[src/rtl/ssem_sequencer_if.sv]
// Request, memory handshake and datapath control bundle between the SSEM
// sequencer (master) and its requester / memory / datapath environment (slave).
interface ssem_sequencer_if #(
  parameter int COUNT_W = 8
);
  logic               start;
  logic [1:0]         op;
  logic               mem_ready;
  logic               mem_read;
  logic               mem_write;
  logic [1:0]         mem_sel;
  logic               load_A;
  logic               load_B;
  logic               a_to_bus;
  logic               b_to_bus;
  logic               alu_to_bus;
  logic               alu_sub;
  logic               alu_latch;
  logic               busy;
  logic               done;
  logic               error;
  logic [COUNT_W-1:0] op_count;

  modport master (
    input  start, op, mem_ready,
    output mem_read, mem_write, mem_sel, load_A, load_B,
           a_to_bus, b_to_bus, alu_to_bus, alu_sub, alu_latch,
           busy, done, error, op_count
  );

  modport slave (
    output start, op, mem_ready,
    input  mem_read, mem_write, mem_sel, load_A, load_B,
           a_to_bus, b_to_bus, alu_to_bus, alu_sub, alu_latch,
           busy, done, error, op_count
  );
endinterface

[src/rtl/ssem_sequencer.sv]
// Control sequencer for the SSEM datapath: runs the memory handshake and
// steps register loads, bus drives and the ALU for one operation at a time.
module ssem_sequencer #(
  parameter int WAIT_LIMIT = 15,
  parameter int COUNT_W    = 8
) (
  input  logic             clk,
  input  logic             reset,
  ssem_sequencer_if.master sq
);

  typedef enum logic [2:0] {
    S_IDLE, S_FETCH_A, S_FETCH_B, S_EXEC, S_WRITE, S_DONE, S_ERROR
  } state_t;

  localparam logic [1:0] OP_MOVA = 2'b10;
  localparam logic [1:0] OP_MOVB = 2'b11;

  localparam int              WCNT_W    = (WAIT_LIMIT > 1) ? $clog2(WAIT_LIMIT) : 1;
  localparam logic [WCNT_W-1:0] WAIT_LAST = WCNT_W'(WAIT_LIMIT - 1);

  state_t             state_q, state_d;
  logic [1:0]         op_q, op_d;
  logic [WCNT_W-1:0]  wait_q, wait_d;
  logic [COUNT_W-1:0] op_count_q, op_count_d;

  logic in_wait;
  logic timeout;

  always_ff @(posedge clk or posedge reset) begin
    if (reset) begin
      state_q    <= S_IDLE;
      op_q       <= 2'b00;
      wait_q     <= '0;
      op_count_q <= '0;
    end else begin
      state_q    <= state_d;
      op_q       <= op_d;
      wait_q     <= wait_d;
      op_count_q <= op_count_d;
    end
  end

  assign in_wait = (state_q == S_FETCH_A) || (state_q == S_FETCH_B) || (state_q == S_WRITE);
  // The last permitted wait cycle without an ack aborts instead of loading or writing.
  assign timeout = (wait_q == WAIT_LAST) && !sq.mem_ready;

  always_comb begin
    state_d    = state_q;
    op_d       = op_q;
    op_count_d = op_count_q;
    case (state_q)
      S_IDLE: begin
        if (sq.start) begin
          op_d    = sq.op;
          state_d = (sq.op == OP_MOVB) ? S_FETCH_B : S_FETCH_A;
        end
      end
      S_FETCH_A: begin
        if (sq.mem_ready)  state_d = (op_q == OP_MOVA) ? S_WRITE : S_FETCH_B;
        else if (timeout)  state_d = S_ERROR;
      end
      S_FETCH_B: begin
        if (sq.mem_ready)  state_d = (op_q == OP_MOVB) ? S_WRITE : S_EXEC;
        else if (timeout)  state_d = S_ERROR;
      end
      S_EXEC:  state_d = S_WRITE;
      S_WRITE: begin
        if (sq.mem_ready)  state_d = S_DONE;
        else if (timeout)  state_d = S_ERROR;
      end
      S_DONE: begin
        state_d = S_IDLE;
        if (op_count_q != {COUNT_W{1'b1}}) op_count_d = op_count_q + 1'b1;
      end
      S_ERROR: state_d = S_IDLE;
      default: state_d = S_IDLE;
    endcase

    // Staying in a wait state implies no ack this cycle; any state change restarts the count.
    if (!in_wait || (state_d != state_q)) wait_d = '0;
    else                                   wait_d = wait_q + 1'b1;
  end

  always_comb begin
    sq.mem_read   = 1'b0;
    sq.mem_write  = 1'b0;
    sq.mem_sel    = 2'd3;
    sq.load_A     = 1'b0;
    sq.load_B     = 1'b0;
    sq.a_to_bus   = 1'b0;
    sq.b_to_bus   = 1'b0;
    sq.alu_to_bus = 1'b0;
    sq.alu_sub    = 1'b0;
    sq.alu_latch  = 1'b0;
    sq.done       = 1'b0;
    sq.error      = 1'b0;
    sq.busy       = (state_q != S_IDLE);
    case (state_q)
      S_FETCH_A: begin
        sq.mem_read = 1'b1;
        sq.mem_sel  = 2'd0;
        sq.load_A   = sq.mem_ready;
      end
      S_FETCH_B: begin
        sq.mem_read = 1'b1;
        sq.mem_sel  = 2'd1;
        sq.load_B   = sq.mem_ready;
      end
      S_EXEC: begin
        sq.alu_latch = 1'b1;
        sq.alu_sub   = op_q[0];
      end
      S_WRITE: begin
        sq.mem_write = 1'b1;
        sq.mem_sel   = 2'd2;
        case (op_q)
          OP_MOVA: sq.a_to_bus   = 1'b1;
          OP_MOVB: sq.b_to_bus   = 1'b1;
          default: sq.alu_to_bus = 1'b1;
        endcase
      end
      S_DONE:  sq.done  = 1'b1;
      S_ERROR: sq.error = 1'b1;
      default: ;
    endcase
  end

  assign sq.op_count = op_count_q;

endmodule

[src/flat_wrapper.sv]
// flat-port wrapper written by rule: the top's interface ports become plain ports
module ssem_sequencer_flat 
#(
  parameter int WAIT_LIMIT = 15,
  parameter int COUNT_W    = 8
)
  (clk, reset, sq_start, sq_op, sq_mem_ready, sq_mem_read, sq_mem_write, sq_mem_sel, sq_load_A, sq_load_B, sq_a_to_bus, sq_b_to_bus, sq_alu_to_bus, sq_alu_sub, sq_alu_latch, sq_busy, sq_done, sq_error, sq_op_count);
  ssem_sequencer_if #(.COUNT_W(COUNT_W)) sq_i ();
  input  logic clk;
  input  logic reset;
  input wire logic [$bits(sq_i.start)-1:0] sq_start;
  input wire logic [$bits(sq_i.op)-1:0] sq_op;
  input wire logic [$bits(sq_i.mem_ready)-1:0] sq_mem_ready;
  output wire logic [$bits(sq_i.mem_read)-1:0] sq_mem_read;
  output wire logic [$bits(sq_i.mem_write)-1:0] sq_mem_write;
  output wire logic [$bits(sq_i.mem_sel)-1:0] sq_mem_sel;
  output wire logic [$bits(sq_i.load_A)-1:0] sq_load_A;
  output wire logic [$bits(sq_i.load_B)-1:0] sq_load_B;
  output wire logic [$bits(sq_i.a_to_bus)-1:0] sq_a_to_bus;
  output wire logic [$bits(sq_i.b_to_bus)-1:0] sq_b_to_bus;
  output wire logic [$bits(sq_i.alu_to_bus)-1:0] sq_alu_to_bus;
  output wire logic [$bits(sq_i.alu_sub)-1:0] sq_alu_sub;
  output wire logic [$bits(sq_i.alu_latch)-1:0] sq_alu_latch;
  output wire logic [$bits(sq_i.busy)-1:0] sq_busy;
  output wire logic [$bits(sq_i.done)-1:0] sq_done;
  output wire logic [$bits(sq_i.error)-1:0] sq_error;
  output wire logic [$bits(sq_i.op_count)-1:0] sq_op_count;
  assign sq_i.start = sq_start;
  assign sq_i.op = sq_op;
  assign sq_i.mem_ready = sq_mem_ready;
  assign sq_mem_read = sq_i.mem_read;
  assign sq_mem_write = sq_i.mem_write;
  assign sq_mem_sel = sq_i.mem_sel;
  assign sq_load_A = sq_i.load_A;
  assign sq_load_B = sq_i.load_B;
  assign sq_a_to_bus = sq_i.a_to_bus;
  assign sq_b_to_bus = sq_i.b_to_bus;
  assign sq_alu_to_bus = sq_i.alu_to_bus;
  assign sq_alu_sub = sq_i.alu_sub;
  assign sq_alu_latch = sq_i.alu_latch;
  assign sq_busy = sq_i.busy;
  assign sq_done = sq_i.done;
  assign sq_error = sq_i.error;
  assign sq_op_count = sq_i.op_count;
  ssem_sequencer #(.WAIT_LIMIT(WAIT_LIMIT), .COUNT_W(COUNT_W)) u_core (.clk(clk), .reset(reset), .sq(sq_i));
endmodule
[config.mk]
export PLATFORM = asap7
export DESIGN_NAME = ssem_sequencer_flat
export DESIGN_NICKNAME = d
export VERILOG_FILES = /design/src/rtl/ssem_sequencer_if.sv /design/src/rtl/ssem_sequencer.sv /design/src/flat_wrapper.sv
export SDC_FILE = /design/constraint.sdc
export NUM_CORES = 1
export LEC_CHECK = 0
export BUFFER_PORTS_ARGS = -buffer_cell BUFx2_ASAP7_75t_R
export CAP_MARGIN = 10
export CORE_ASPECT_RATIO = 1.1
export CORE_MARGIN = 1
export CORE_UTILIZATION = 49
export CORNER = WC
export CTS_CLUSTER_DIAMETER = 30
export CTS_CLUSTER_SIZE = 24
export DETAILED_ROUTE_END_ITERATION = 6
export GPL_ROUTABILITY_DRIVEN = 0
export HOLD_SLACK_MARGIN = 2.0
export PLACE_DENSITY = 0.79
export SLEW_MARGIN = 20
export SYNTH_ARGS = -nofsm -noshare
export SYNTH_HDL_FRONTEND = slang
export SYNTH_SLANG_ARGS = --single-unit
export TNS_END_PERCENT = 50
[constraint.sdc]
# times in ps, capacitances in fF
create_clock -name clk -period 370 [get_ports clk]
set_clock_uncertainty 15 [all_clocks]
set_input_delay 37 -clock clk [delete_from_list [all_inputs] [get_ports clk]]
set_output_delay 37 -clock clk [all_outputs]
set_load 5 [all_outputs]
==> results.sh, run 1 <==
export IMPL_drt_initial_drc_count=37
export IMPL_placed_area_um2=22.29
export IMPL_detailedPlacementHpwl_um=284.4
export IMPL_pwr_total_mw=0.3161
export IMPL_yosysTopAreaCell="DFFASRHQNx1_ASAP7_75t_R"
export IMPL_critPathKind="reg -> out"
export IMPL_synthDistinctLibCells=34
export IMPL_m4RoutedLength_um=44
export IMPL_flip_flop_and_latch_count_after_synthesis=17
export IMPL_cts_hold_repair_buffers=0
export IMPL_drc_errors=0
export IMPL_diodes=0
export IMPL_final_min_period_over_clock_period_pct=116.0
export IMPL_post_layout_instance_area_um2=25.50
export IMPL_outcome="complete, but fails checks"
export IMPL_vias=1506
export IMPL_maxSlewViolCount=0
export IMPL_clock_tree_buffer_depth=2
export IMPL_wirelength_m2_um=128
export IMPL_crit_path_end_kind="primary output"
export IMPL_setup_ws_ps=-59.24
export IMPL_fp_dieArea_um2=60.67
export IMPL_globalRouteTotalUtil_pct=8.667
export IMPL_drt_first_pass_iters=2
export IMPL_worstPathRequired_ps=318
export IMPL_grt_pass1_wl_um=682
export IMPL_clock_tree_root_cell="BUFx2_ASAP7_75t_R"
export IMPL_m3WireLength_um=231
export IMPL_cts_buffers_inserted=3
export IMPL_clk_latency_ps=67
export IMPL_cellLeakagePower_nw=340.8
export IMPL_num_rows=22
export IMPL_drt_wirelength_per_cell_um=1.635
export IMPL_synthTopCellsByArea="DFFASRHQNx1_ASAP7_75t_R (39%), INVx1_ASAP7_75t_R (5.9%), XNOR2x2_ASAP7_75t_R (4.9%)"
export IMPL_worst_ir_drop_vdd_mv=8.095
export IMPL_die_y_um=8.070
export IMPL_count_of_endpoints_failing_hold_in_the_final_timing_report=0
export IMPL_netlist_area_leader_share_pct=39.25
export IMPL_syn_inst=123
export IMPL_clock_sink_count=17
export IMPL_grt_overflow_total=0
export IMPL_setup_repair_after_global_routing_missed_its_margin="yes"
export IMPL_grt_pass1_vias=1481
export IMPL_totalNegativeSetupSlack_ps=-1006
export IMPL_power_density_cell_area_mw_per_mm2=12400
export IMPL_cts_reportedPaths_clkPinSlew_ps=47
export IMPL_grt_max_degree=18
export IMPL_number_of_setup_violations_in_the_final_report=28
export IMPL_avgSynthCellArea_um2=0.1335
export IMPL_postRouteWirelength_um=417
export IMPL_post_detailed_route_count_of_antenna_violating_nets=0
export IMPL_initial_core_util_pct=50.67
export IMPL_worst_pin_slew_ps=224.6
export IMPL_signal_arrival_time_at_the_worst_endpoint_ps=377
export IMPL_tritoncts="built"
export IMPL_h_tree_levels=1
export IMPL_share_of_the_yosys_chip_area_belonging_to_registers_pct=39.25
export IMPL_synthArstFlopShare_pct=100.0
export IMPL_crit_path_start_kind="flop"
export IMPL_core_area_um2=32.40
export IMPL_num_nets_final=218
export IMPL_synth_cell_area_um2=16.42
export IMPL_count_of_warnings_emitted_by_yosys=1
export IMPL_ios=28
export IMPL_synth_top_flop_cell="DFFASRHQNx1_ASAP7_75t_R"
export IMPL_timing_final_crit_period_ps=429.2
export IMPL_max_slew_margin_pct=29.82
export IMPL_layout_area_overhead_vs_synth_pct=55.33
export IMPL_worst_path_max_fanout=4
export IMPL_violations="negative setup slack"
export IMPL_drive_above_1_share_pct=52.13
export IMPL_floorplan_die_width_um=7.518
export IMPL_post_drt_via_cell_ratio=5.906
export IMPL_fmax_ghz=2.330
export IMPL_port_buffers=27
export IMPL_max_cap_viol_count=0
export IMPL_min_delay_path_class="in -> async"
[metal layers]
layer  vias to the layer above  track usage (%)  share of wire, %
M7                           -                0                 0
M5                           0            2.915               3.1
M3                         112            19.88                55
M2                         803            16.66                31
M4                          18            2.153                11
M6                           0                0                 0
M1                         573                -                 -
[power by group]
group	internal, mW	total (mW)	switching [mW]	leakage (nW)
combinational	0.122	0.238	0.116	302
sequential	0.0479	0.0563	0.00836	35.0
clock	0.00857	0.0221	0.0136	3.77
[what timing repair did]
| item | CTS | global route |
|---|---|---|
| resized for setup | 55 | 9 |
| setup buffers | 12 | 2 |
| pin swaps | 17 | 11 |
| cloned | 0 | 0 |
| endpoints found under the setup margin | 28 | 29 |
[cell type report]
class | instances | area, µm²
clock buffers | 4 | 0.2916
fillers | 137 | 6.896
inverters | 24 | 1.181
multi-input cells | 74 | 8.573
flip-flops and latches | 17 | 6.444
well taps | 44 | 1.283
tie cells | 17 | 0.7436
repair buffers | 75 | 6.984
[worst paths after layout]
path / startpoint / to / slack, ps / depth (start not counted)
min in group clk: sq_mem_ready / u_core.state_q[2]$_DFF_PP0_ / 6 / 3
hold / removal: reset / u_core.sq.op_count[1]$_DFFE_PP0P_ / 4 / 2
setup reg to reg: u_core.state_q[0]$_DFF_PP0_ / u_core.wait_q[1]$_DFF_PP0_ / -58 / 7
setup / recovery: u_core.state_q[0]$_DFF_PP0_ / sq_a_to_bus / -59 / 6
max in group asynchronous: reset / u_core.sq.op_count[5]$_DFFE_PP0P_ / 288 / 2
hold reg to reg: u_core.sq.op_count[7]$_DFFE_PP0P_ / u_core.sq.op_count[7]$_DFFE_PP0P_ / 100 / 2
[state kept, by name, summed over array words and instances (netlist names)]
register            flops
u_core.op_q             2
u_core.sq.op_count      8
u_core.state_q          3
u_core.wait_q           4
[cells in the final DEF (no fill, tap or decap), types with 5 or more instances in the layout]
cell / netlist / routed
DFFASRHQNx1_ASAP7_75t_R: 17 / 17
OR3x1_ASAP7_75t_R: 5 / 5
OA21x2_ASAP7_75t_R: 5 / 5
AND4x1_ASAP7_75t_R: 5 / 5
OR4x1_ASAP7_75t_R: 5 / 5
OAI21x1_ASAP7_75t_R: 5 / 5
TIEHIx1_ASAP7_75t_R: 1 / 17
BUFx6f_ASAP7_75t_R: 1 / 13
AND3x1_ASAP7_75t_R: 9 / 7
INVx1_ASAP7_75t_R: 22 / 21
BUFx2_ASAP7_75t_R: 4 / 41
BUFx3_ASAP7_75t_R: 2 / 23
XNOR2x2_ASAP7_75t_R: 5 / 5
[worst max-delay path, stage by stage, from the launching register on]
cell                     delay (ps)
DFFASRHQNx1_ASAP7_75t_R         109
INVx3_ASAP7_75t_R                23
OR3x1_ASAP7_75t_R                53
BUFx3_ASAP7_75t_R                34
INVx3_ASAP7_75t_R                15
AND3x1_ASAP7_75t_R               38
BUFx3_ASAP7_75t_R                37
[logic make-up after synthesis]
logic type	count (synthesis)	synth area share (%)
compound gates	21	15.36
xor+xnor	8	7.904
buf+inv	31	10.75
flops	17	39.25
other cells	1	0.2664
simple gates	45	26.47
[metrics by stage]
| stage | setup slack [ps] | util (%) | instances | hold WS [ps] |
|---|---|---|---|---|
| floorplan | -55.38 | - | 139 | 47.69 |
| global placement | -39.32 | 68.81 | 237 | 83.71 |
| detailed placement | -46.14 | 68.81 | 237 | 84.29 |
| CTS | -56.61 | 77.45 | 253 | 4.143 |
| global route | -68.79 | 78.71 | 255 | 5.248 |
| finish | -59.24 | 78.71 | 255 | 4.146 |
[cells in the mapped netlist, types with 2 or more instances]
cell	n
OR5x1_ASAP7_75t_R	3
NAND2x1_ASAP7_75t_R	5
XNOR2x2_ASAP7_75t_R	5
OAI21x1_ASAP7_75t_R	5
OR4x1_ASAP7_75t_R	5
BUFx3_ASAP7_75t_R	2
AND2x2_ASAP7_75t_R	6
AND3x1_ASAP7_75t_R	9
XOR2x2_ASAP7_75t_R	2
OA21x2_ASAP7_75t_R	5
OR2x2_ASAP7_75t_R	2
AND5x1_ASAP7_75t_R	2
INVx1_ASAP7_75t_R	22
BUFx2_ASAP7_75t_R	4
AND4x1_ASAP7_75t_R	5
OR3x1_ASAP7_75t_R	5
DFFASRHQNx1_ASAP7_75t_R	17
AO21x1_ASAP7_75t_R	3
No activity file was read; power rests on OpenSTA's default activity.
==> run 2, diff against run 1 <==
HOLD_SLACK_MARGIN = 10.0   (was 2.0)
SLEW_MARGIN = unset   (was 20)
==> results.sh, run 2 (synthesis gave the netlist of run 1 again) <==
export IMPL_crit_path_start_kind="flop"
export IMPL_fill_cells=136
export IMPL_max_slew_margin_pct=29.39
export IMPL_port_buffers=27
export IMPL_critical_path_max_stage_delay_ps=107
export IMPL_cts_buffers_inserted=3
export IMPL_max_cap_viol_count=0
export IMPL_vias=1504
export IMPL_post_layout_instance_area_um2=26.10
export IMPL_layout_cells_most_common="BUFx2_ASAP7_75t_R"
export IMPL_fmax_ghz=2.335
export IMPL_post_drt_via_cell_ratio=5.785
export IMPL_sequence_of_cells_on_the_critical_path="INVx3, OR3x1, BUFx3, INVx3, AND3x1, BUFx3"
export IMPL_grt_overflow_total=0
export IMPL_worstPathRequired_ps=318
export IMPL_clock_tree_root_cell="BUFx2_ASAP7_75t_R"
export IMPL_cts_reportedPaths_clkPinSlew_ps=46
export IMPL_drt_first_pass_iters=2
export IMPL_critPathKind="reg -> out"
export IMPL_drive_above_1_share_pct=53.24
export IMPL_cellLeakagePower_nw=358.4
export IMPL_drc_errors=0
export IMPL_grt_pass1_wl_um=680
export IMPL_post_detailed_route_count_of_antenna_violating_nets=0
export IMPL_clock_tree_buffer_depth=2
export IMPL_globalRouteTotalUtil_pct=8.693
export IMPL_cell_with_the_largest_stage_delay_on_the_worst_path="DFFASRHQNx1_ASAP7_75t_R"
export IMPL_count_of_endpoints_failing_hold_in_the_final_timing_report=0
export IMPL_crit_path_end_kind="primary output"
export IMPL_layout_area_overhead_vs_synth_pct=58.97
export IMPL_postRouteWirelength_um=434
export IMPL_setup_repair_after_global_routing_missed_its_margin="yes"
export IMPL_placed_area_um2=22.29
export IMPL_worst_ir_drop_vdd_mv=8.834
export IMPL_detailedPlacementHpwl_um=284.4
export IMPL_min_delay_path_class="in -> reg"
export IMPL_floorplan_die_width_um=7.518
export IMPL_num_nets_final=223
export IMPL_ios=28
export IMPL_power_density_cell_area_mw_per_mm2=12250
export IMPL_clk_latency_ps=66
export IMPL_final_min_period_over_clock_period_pct=115.7
export IMPL_largest_register_ffs=8
export IMPL_fp_dieArea_um2=60.67
export IMPL_setup_ws_ps=-58.23
export IMPL_die_y_um=8.070
export IMPL_initial_core_util_pct=50.67
export IMPL_post_route_util_pct=80.56
export IMPL_h_tree_levels=1
export IMPL_number_of_setup_violations_in_the_final_report=27
export IMPL_clock_sink_count=17
export IMPL_num_rows=22
export IMPL_diodes=0
export IMPL_core_area_um2=32.40
export IMPL_worst_pin_slew_ps=225.9
export IMPL_layout_cells_most_common_list="BUFx2_ASAP7_75t_R (44), BUFx3_ASAP7_75t_R (24), INVx1_ASAP7_75t_R (21)"
export IMPL_grt_max_degree=18
export IMPL_outcome="complete, but fails checks"
export IMPL_grt_pass1_vias=1502
export IMPL_tritoncts="built"
export IMPL_violations="negative setup slack"
export IMPL_worst_path_max_fanout=4
export IMPL_drt_initial_drc_count=24
export IMPL_timing_final_crit_period_ps=428.2
export IMPL_drt_wirelength_per_cell_um=1.669
export IMPL_critPathTopFamily="buffers and inverters"
export IMPL_maxSlewViolCount=0
export IMPL_signal_arrival_time_at_the_worst_endpoint_ps=376
export IMPL_critPathBufInv=4
run 2: changes by cell type in the layout (fill, tap and decap cells not counted), sizes merged:
| cell | delta |
|---|---|
| BUF | +5 |
run 2: metal layers:
| layer | track usage, % | wire length, µm | up-vias |
|---|---|---|---|
| M7 | 0 | 0 | - |
| M6 | 0 | 0 | 0 |
| M5 | 3.051 | 20 | 0 |
| M4 | 2.221 | 39 | 14 |
| M3 | 20.43 | 245 | 96 |
| M2 | 15.93 | 129 | 811 |
| M1 | - | - | 583 |
run 2: area by class of cell:
cell class	instances	area (µm²)	area share (%)
multi-input combinational	74	8.631	33.07
tie	17	0.7436	2.849
sequential	17	6.444	24.69
timing repair buffer	80	7.523	28.83
tap	44	1.283	4.916
inverter	24	1.181	4.525
clock buffer	4	0.2916	1.117
run 2: worst reg2reg max path: cells and delay by family, from the launching register on:
kind,cells,stage delay (ps)
buffers and inverters,2,60
AND/OR/NAND/NOR,2,91
XOR/XNOR,1,40
flip-flops,1,114
AO/OA/AOI/OAI,2,82
run 2: per-stage QoR:
step	setup slack, ps	power, mW	cells	hold WS [ps]	TNS [ps]
after floorplan	-55.38	0.1858	139	47.69	-467.4
after global placement	-39.32	0.2382	237	83.71	-353.5
after detailed placement	-46.14	0.2410	237	84.29	-455.5
after CTS	-56.61	0.3029	257	26.40	-841.7
after global routing	-68.87	0.3296	260	27.91	-1208
final	-58.23	0.3196	260	27.35	-972.0
run 2: what timing repair did:
action                                  4_1_cts  5_1_grt
resized for setup                            55       15
pin swaps                                    17       11
hold buffers                                  4        0
endpoints found under the setup margin       28       29
endpoints found under the hold margin        20        0
setup buffers                                12        3
run 2: final timing paths:
check	from	slack, ps	endpoint	cells after the start
hold / removal	sq_mem_ready	27	u_core.state_q[2]$_DFF_PP0_	4
setup / recovery	u_core.state_q[0]$_DFF_PP0_	-58	sq_b_to_bus	6
setup reg to reg	u_core.state_q[0]$_DFF_PP0_	-58	u_core.wait_q[1]$_DFF_PP0_	7
min in group asynchronous	reset	31	u_core.sq.op_count[1]$_DFFE_PP0P_	3
max in group asynchronous	reset	260	u_core.sq.op_count[6]$_DFFE_PP0P_	3
hold reg to reg	u_core.sq.op_count[7]$_DFFE_PP0P_	98	u_core.sq.op_count[7]$_DFFE_PP0P_	2
run 2: report_power, final:
part | leakage, nW | internal [mW] | switching, mW
Combinational | 320 | 0.124 | 0.117
Clock | 3.77 | 0.00856 | 0.0133
Sequential | 35.0 | 0.0479 | 0.00840
Total | 358 | 0.181 | 0.139
==> run 3, diff against run 2 <==
CORE_UTILIZATION = 43   (was 49)
PLACE_DENSITY = 0.71   (was 0.79)
==> results.sh, run 3 (synthesis gave the netlist of run 1 again) <==
export IMPL_outcome="complete, but fails checks"
export IMPL_violations="negative setup slack"
export IMPL_drt_first_pass_iters=2
export IMPL_vias=1440
export IMPL_max_slew_margin_pct=28.99
export IMPL_worst_ir_drop_vdd_mv=9.135
export IMPL_ios=28
export IMPL_maxSlewViolCount=0
export IMPL_setup_repair_after_global_routing_missed_its_margin="yes"
export IMPL_number_of_setup_violations_in_the_final_report=27
export IMPL_fmax_ghz=2.351
export IMPL_grt_overflow_total=0
export IMPL_placedCellCount=235
export IMPL_post_detailed_route_count_of_antenna_violating_nets=0
export IMPL_timing_final_crit_period_ps=425.4
export IMPL_fill_cells=203
export IMPL_min_delay_start="sq_mem_ready"
export IMPL_drt_wirelength_per_cell_um=1.421
export IMPL_clock_tree_root_cell="BUFx2_ASAP7_75t_R"
export IMPL_layout_area_overhead_vs_synth_pct=52.31
export IMPL_num_nets_final=215
export IMPL_layout_cells_most_common="BUFx2_ASAP7_75t_R"
export IMPL_layout_cells_most_common_list="BUFx2_ASAP7_75t_R (45), INVx1_ASAP7_75t_R (20), BUFx3_ASAP7_75t_R (18)"
export IMPL_detailedPlacementHpwl_um=271.9
export IMPL_crit_path_end_kind="flop"
export IMPL_clk_latency_ps=68
export IMPL_floorplan_die_width_um=7.891
export IMPL_drt_initial_drc_count=25
export IMPL_rr_worst_depth=7
export IMPL_globalRouteTotalUtil_pct=7.169
export IMPL_num_rows=23
export IMPL_max_cap_viol_count=0
export IMPL_final_min_period_over_clock_period_pct=115.0
export IMPL_core_area_um2=36.22
export IMPL_initial_core_util_pct=45.33
export IMPL_h_tree_levels=1
export IMPL_drive_above_1_share_pct=51.44
export IMPL_crit_path_start_kind="flop"
export IMPL_clock_tree_buffer_depth=2
export IMPL_totalNegativeSetupSlack_ps=-822.5
export IMPL_worst_pin_slew_ps=227.2
export IMPL_count_of_endpoints_failing_hold_in_the_final_timing_report=0
export IMPL_clock_sink_count=17
export IMPL_hold_slack_ps=25.47
export IMPL_grt_pass1_wl_um=601
export IMPL_signal_arrival_time_at_the_worst_endpoint_ps=452
export IMPL_min_delay_path_class="in -> reg"
export IMPL_largest_register_ffs=8
export IMPL_power_density_cell_area_mw_per_mm2=12310
export IMPL_grt_pass1_vias=1439
export IMPL_timing_rr_end="u_core.wait_q[1]$_DFF_PP0_"
export IMPL_fp_dieArea_um2=66.92
export IMPL_r2r_setup_slack_ps=-55
export IMPL_die_y_um=8.480
export IMPL_hold_path_cell_count=4
export IMPL_drc_errors=0
export IMPL_worstPathRequired_ps=396
export IMPL_whs_endpoint="u_core.state_q[2]$_DFF_PP0_"
export IMPL_cts_buffers_inserted=3
export IMPL_cellLeakagePower_nw=319.2
export IMPL_critPathKind="reg -> reg"
export IMPL_fin_cells=254
export IMPL_port_buffers=27
export IMPL_diodes=0
export IMPL_cts_reportedPaths_clkPinSlew_ps=49
export IMPL_postRouteWirelength_um=361
export IMPL_grt_max_degree=18
export IMPL_tritoncts="built"
export IMPL_cp_startpoint="u_core.state_q[0]$_DFF_PP0_"
export IMPL_setup_ws_ps=-55.44
export IMPL_worst_path_max_fanout=5
export IMPL_r2r_start="u_core.state_q[0]$_DFF_PP0_"
export IMPL_post_drt_via_cell_ratio=5.669
run 3: cell count changes in the layout (fill, tap and decap cells not counted), sizes merged:
| cell | delta |
|---|---|
| BUF | -8 |
run 3: per-layer routing:
| metal | wire [µm] | part of all wire (%) | vias to the layer above | track usage [%] |
|---|---|---|---|---|
| M1 | - | - | 567 | - |
| M2 | 118 | 33 | 758 | 14.39 |
| M3 | 193 | 53 | 96 | 15.62 |
| M4 | 31 | 8.6 | 19 | 1.540 |
| M5 | 17 | 4.7 | 0 | 3.260 |
| M6 | 0 | 0 | 0 | 0 |
| M7 | 0 | 0 | - | 0 |
run 3: repair_timing:
| item | in CTS | in global routing |
|---|---|---|
| endpoints found under the hold margin | 20 | 0 |
| endpoints found under the setup margin | 28 | 27 |
| hold buffers | 4 | 0 |
| gates resized for setup | 41 | 9 |
| setup buffers | 8 | 3 |
| pin swaps | 3 | 10 |
run 3: worst max-delay path by stage:
stage | end | slack [ps] | depth (start not counted)
finish | u_core.wait_q[1]$_DFF_PP0_ | -55 | 7
global route | sq_a_to_bus | -65 | 6
CTS | u_core.wait_q[0]$_DFF_PP0_ | -51 | 7
detailed placement | u_core.wait_q[1]$_DFF_PP0_ | -42 | 6
global placement | u_core.wait_q[0]$_DFF_PP0_ | -42 | 6
floorplan | u_core.wait_q[0]$_DFF_PP0_ | -55 | 7
run 3: worst max-delay path: stages (launching register included):
cell and delay, ps:
DFFASRHQNx1_ASAP7_75t_R 109, BUFx3_ASAP7_75t_R 41, XOR2x1_ASAP7_75t_R 38, AND2x4_ASAP7_75t_R 35, INVx6_ASAP7_75t_R 14, AO221x1_ASAP7_75t_R 47, AO21x2_ASAP7_75t_R 41, AND5x1_ASAP7_75t_R 59
run 3: cell type report:
cell class,instances,area [µm²],area share (%)
clock buffer,4,0.4228,1.691
inverter,24,1.196,4.781
multi-input combinational,74,8.354,33.41
sequential,17,6.444,25.77
tap,46,1.341,5.364
tie,17,0.7436,2.974
timing repair buffer,72,6.503,26.01
run 3: through the flow:
stage                     instance area, µm²  worst slack [ps]  utilization [%]  power [mW]
after floorplan                        17.18            -55.38                -      0.1858
after global placement                 22.10            -41.56            61.03      0.2343
after detailed placement               22.10            -42.05            61.03      0.2363
after CTS                              24.55            -50.85            67.79      0.3007
after global routing                   25.00            -65.05            69.04      0.3182
final                                  25.00            -55.44            69.04      0.3079
run 3: report_power, final:
| group | leakage (nW) | switching, mW | total [mW] | internal [mW] |
|---|---|---|---|---|
| logic | 277 | 0.109 | 0.224 | 0.114 |
| registers | 35.0 | 0.00705 | 0.0550 | 0.0479 |
| clock network | 7.07 | 0.0138 | 0.0292 | 0.0154 |
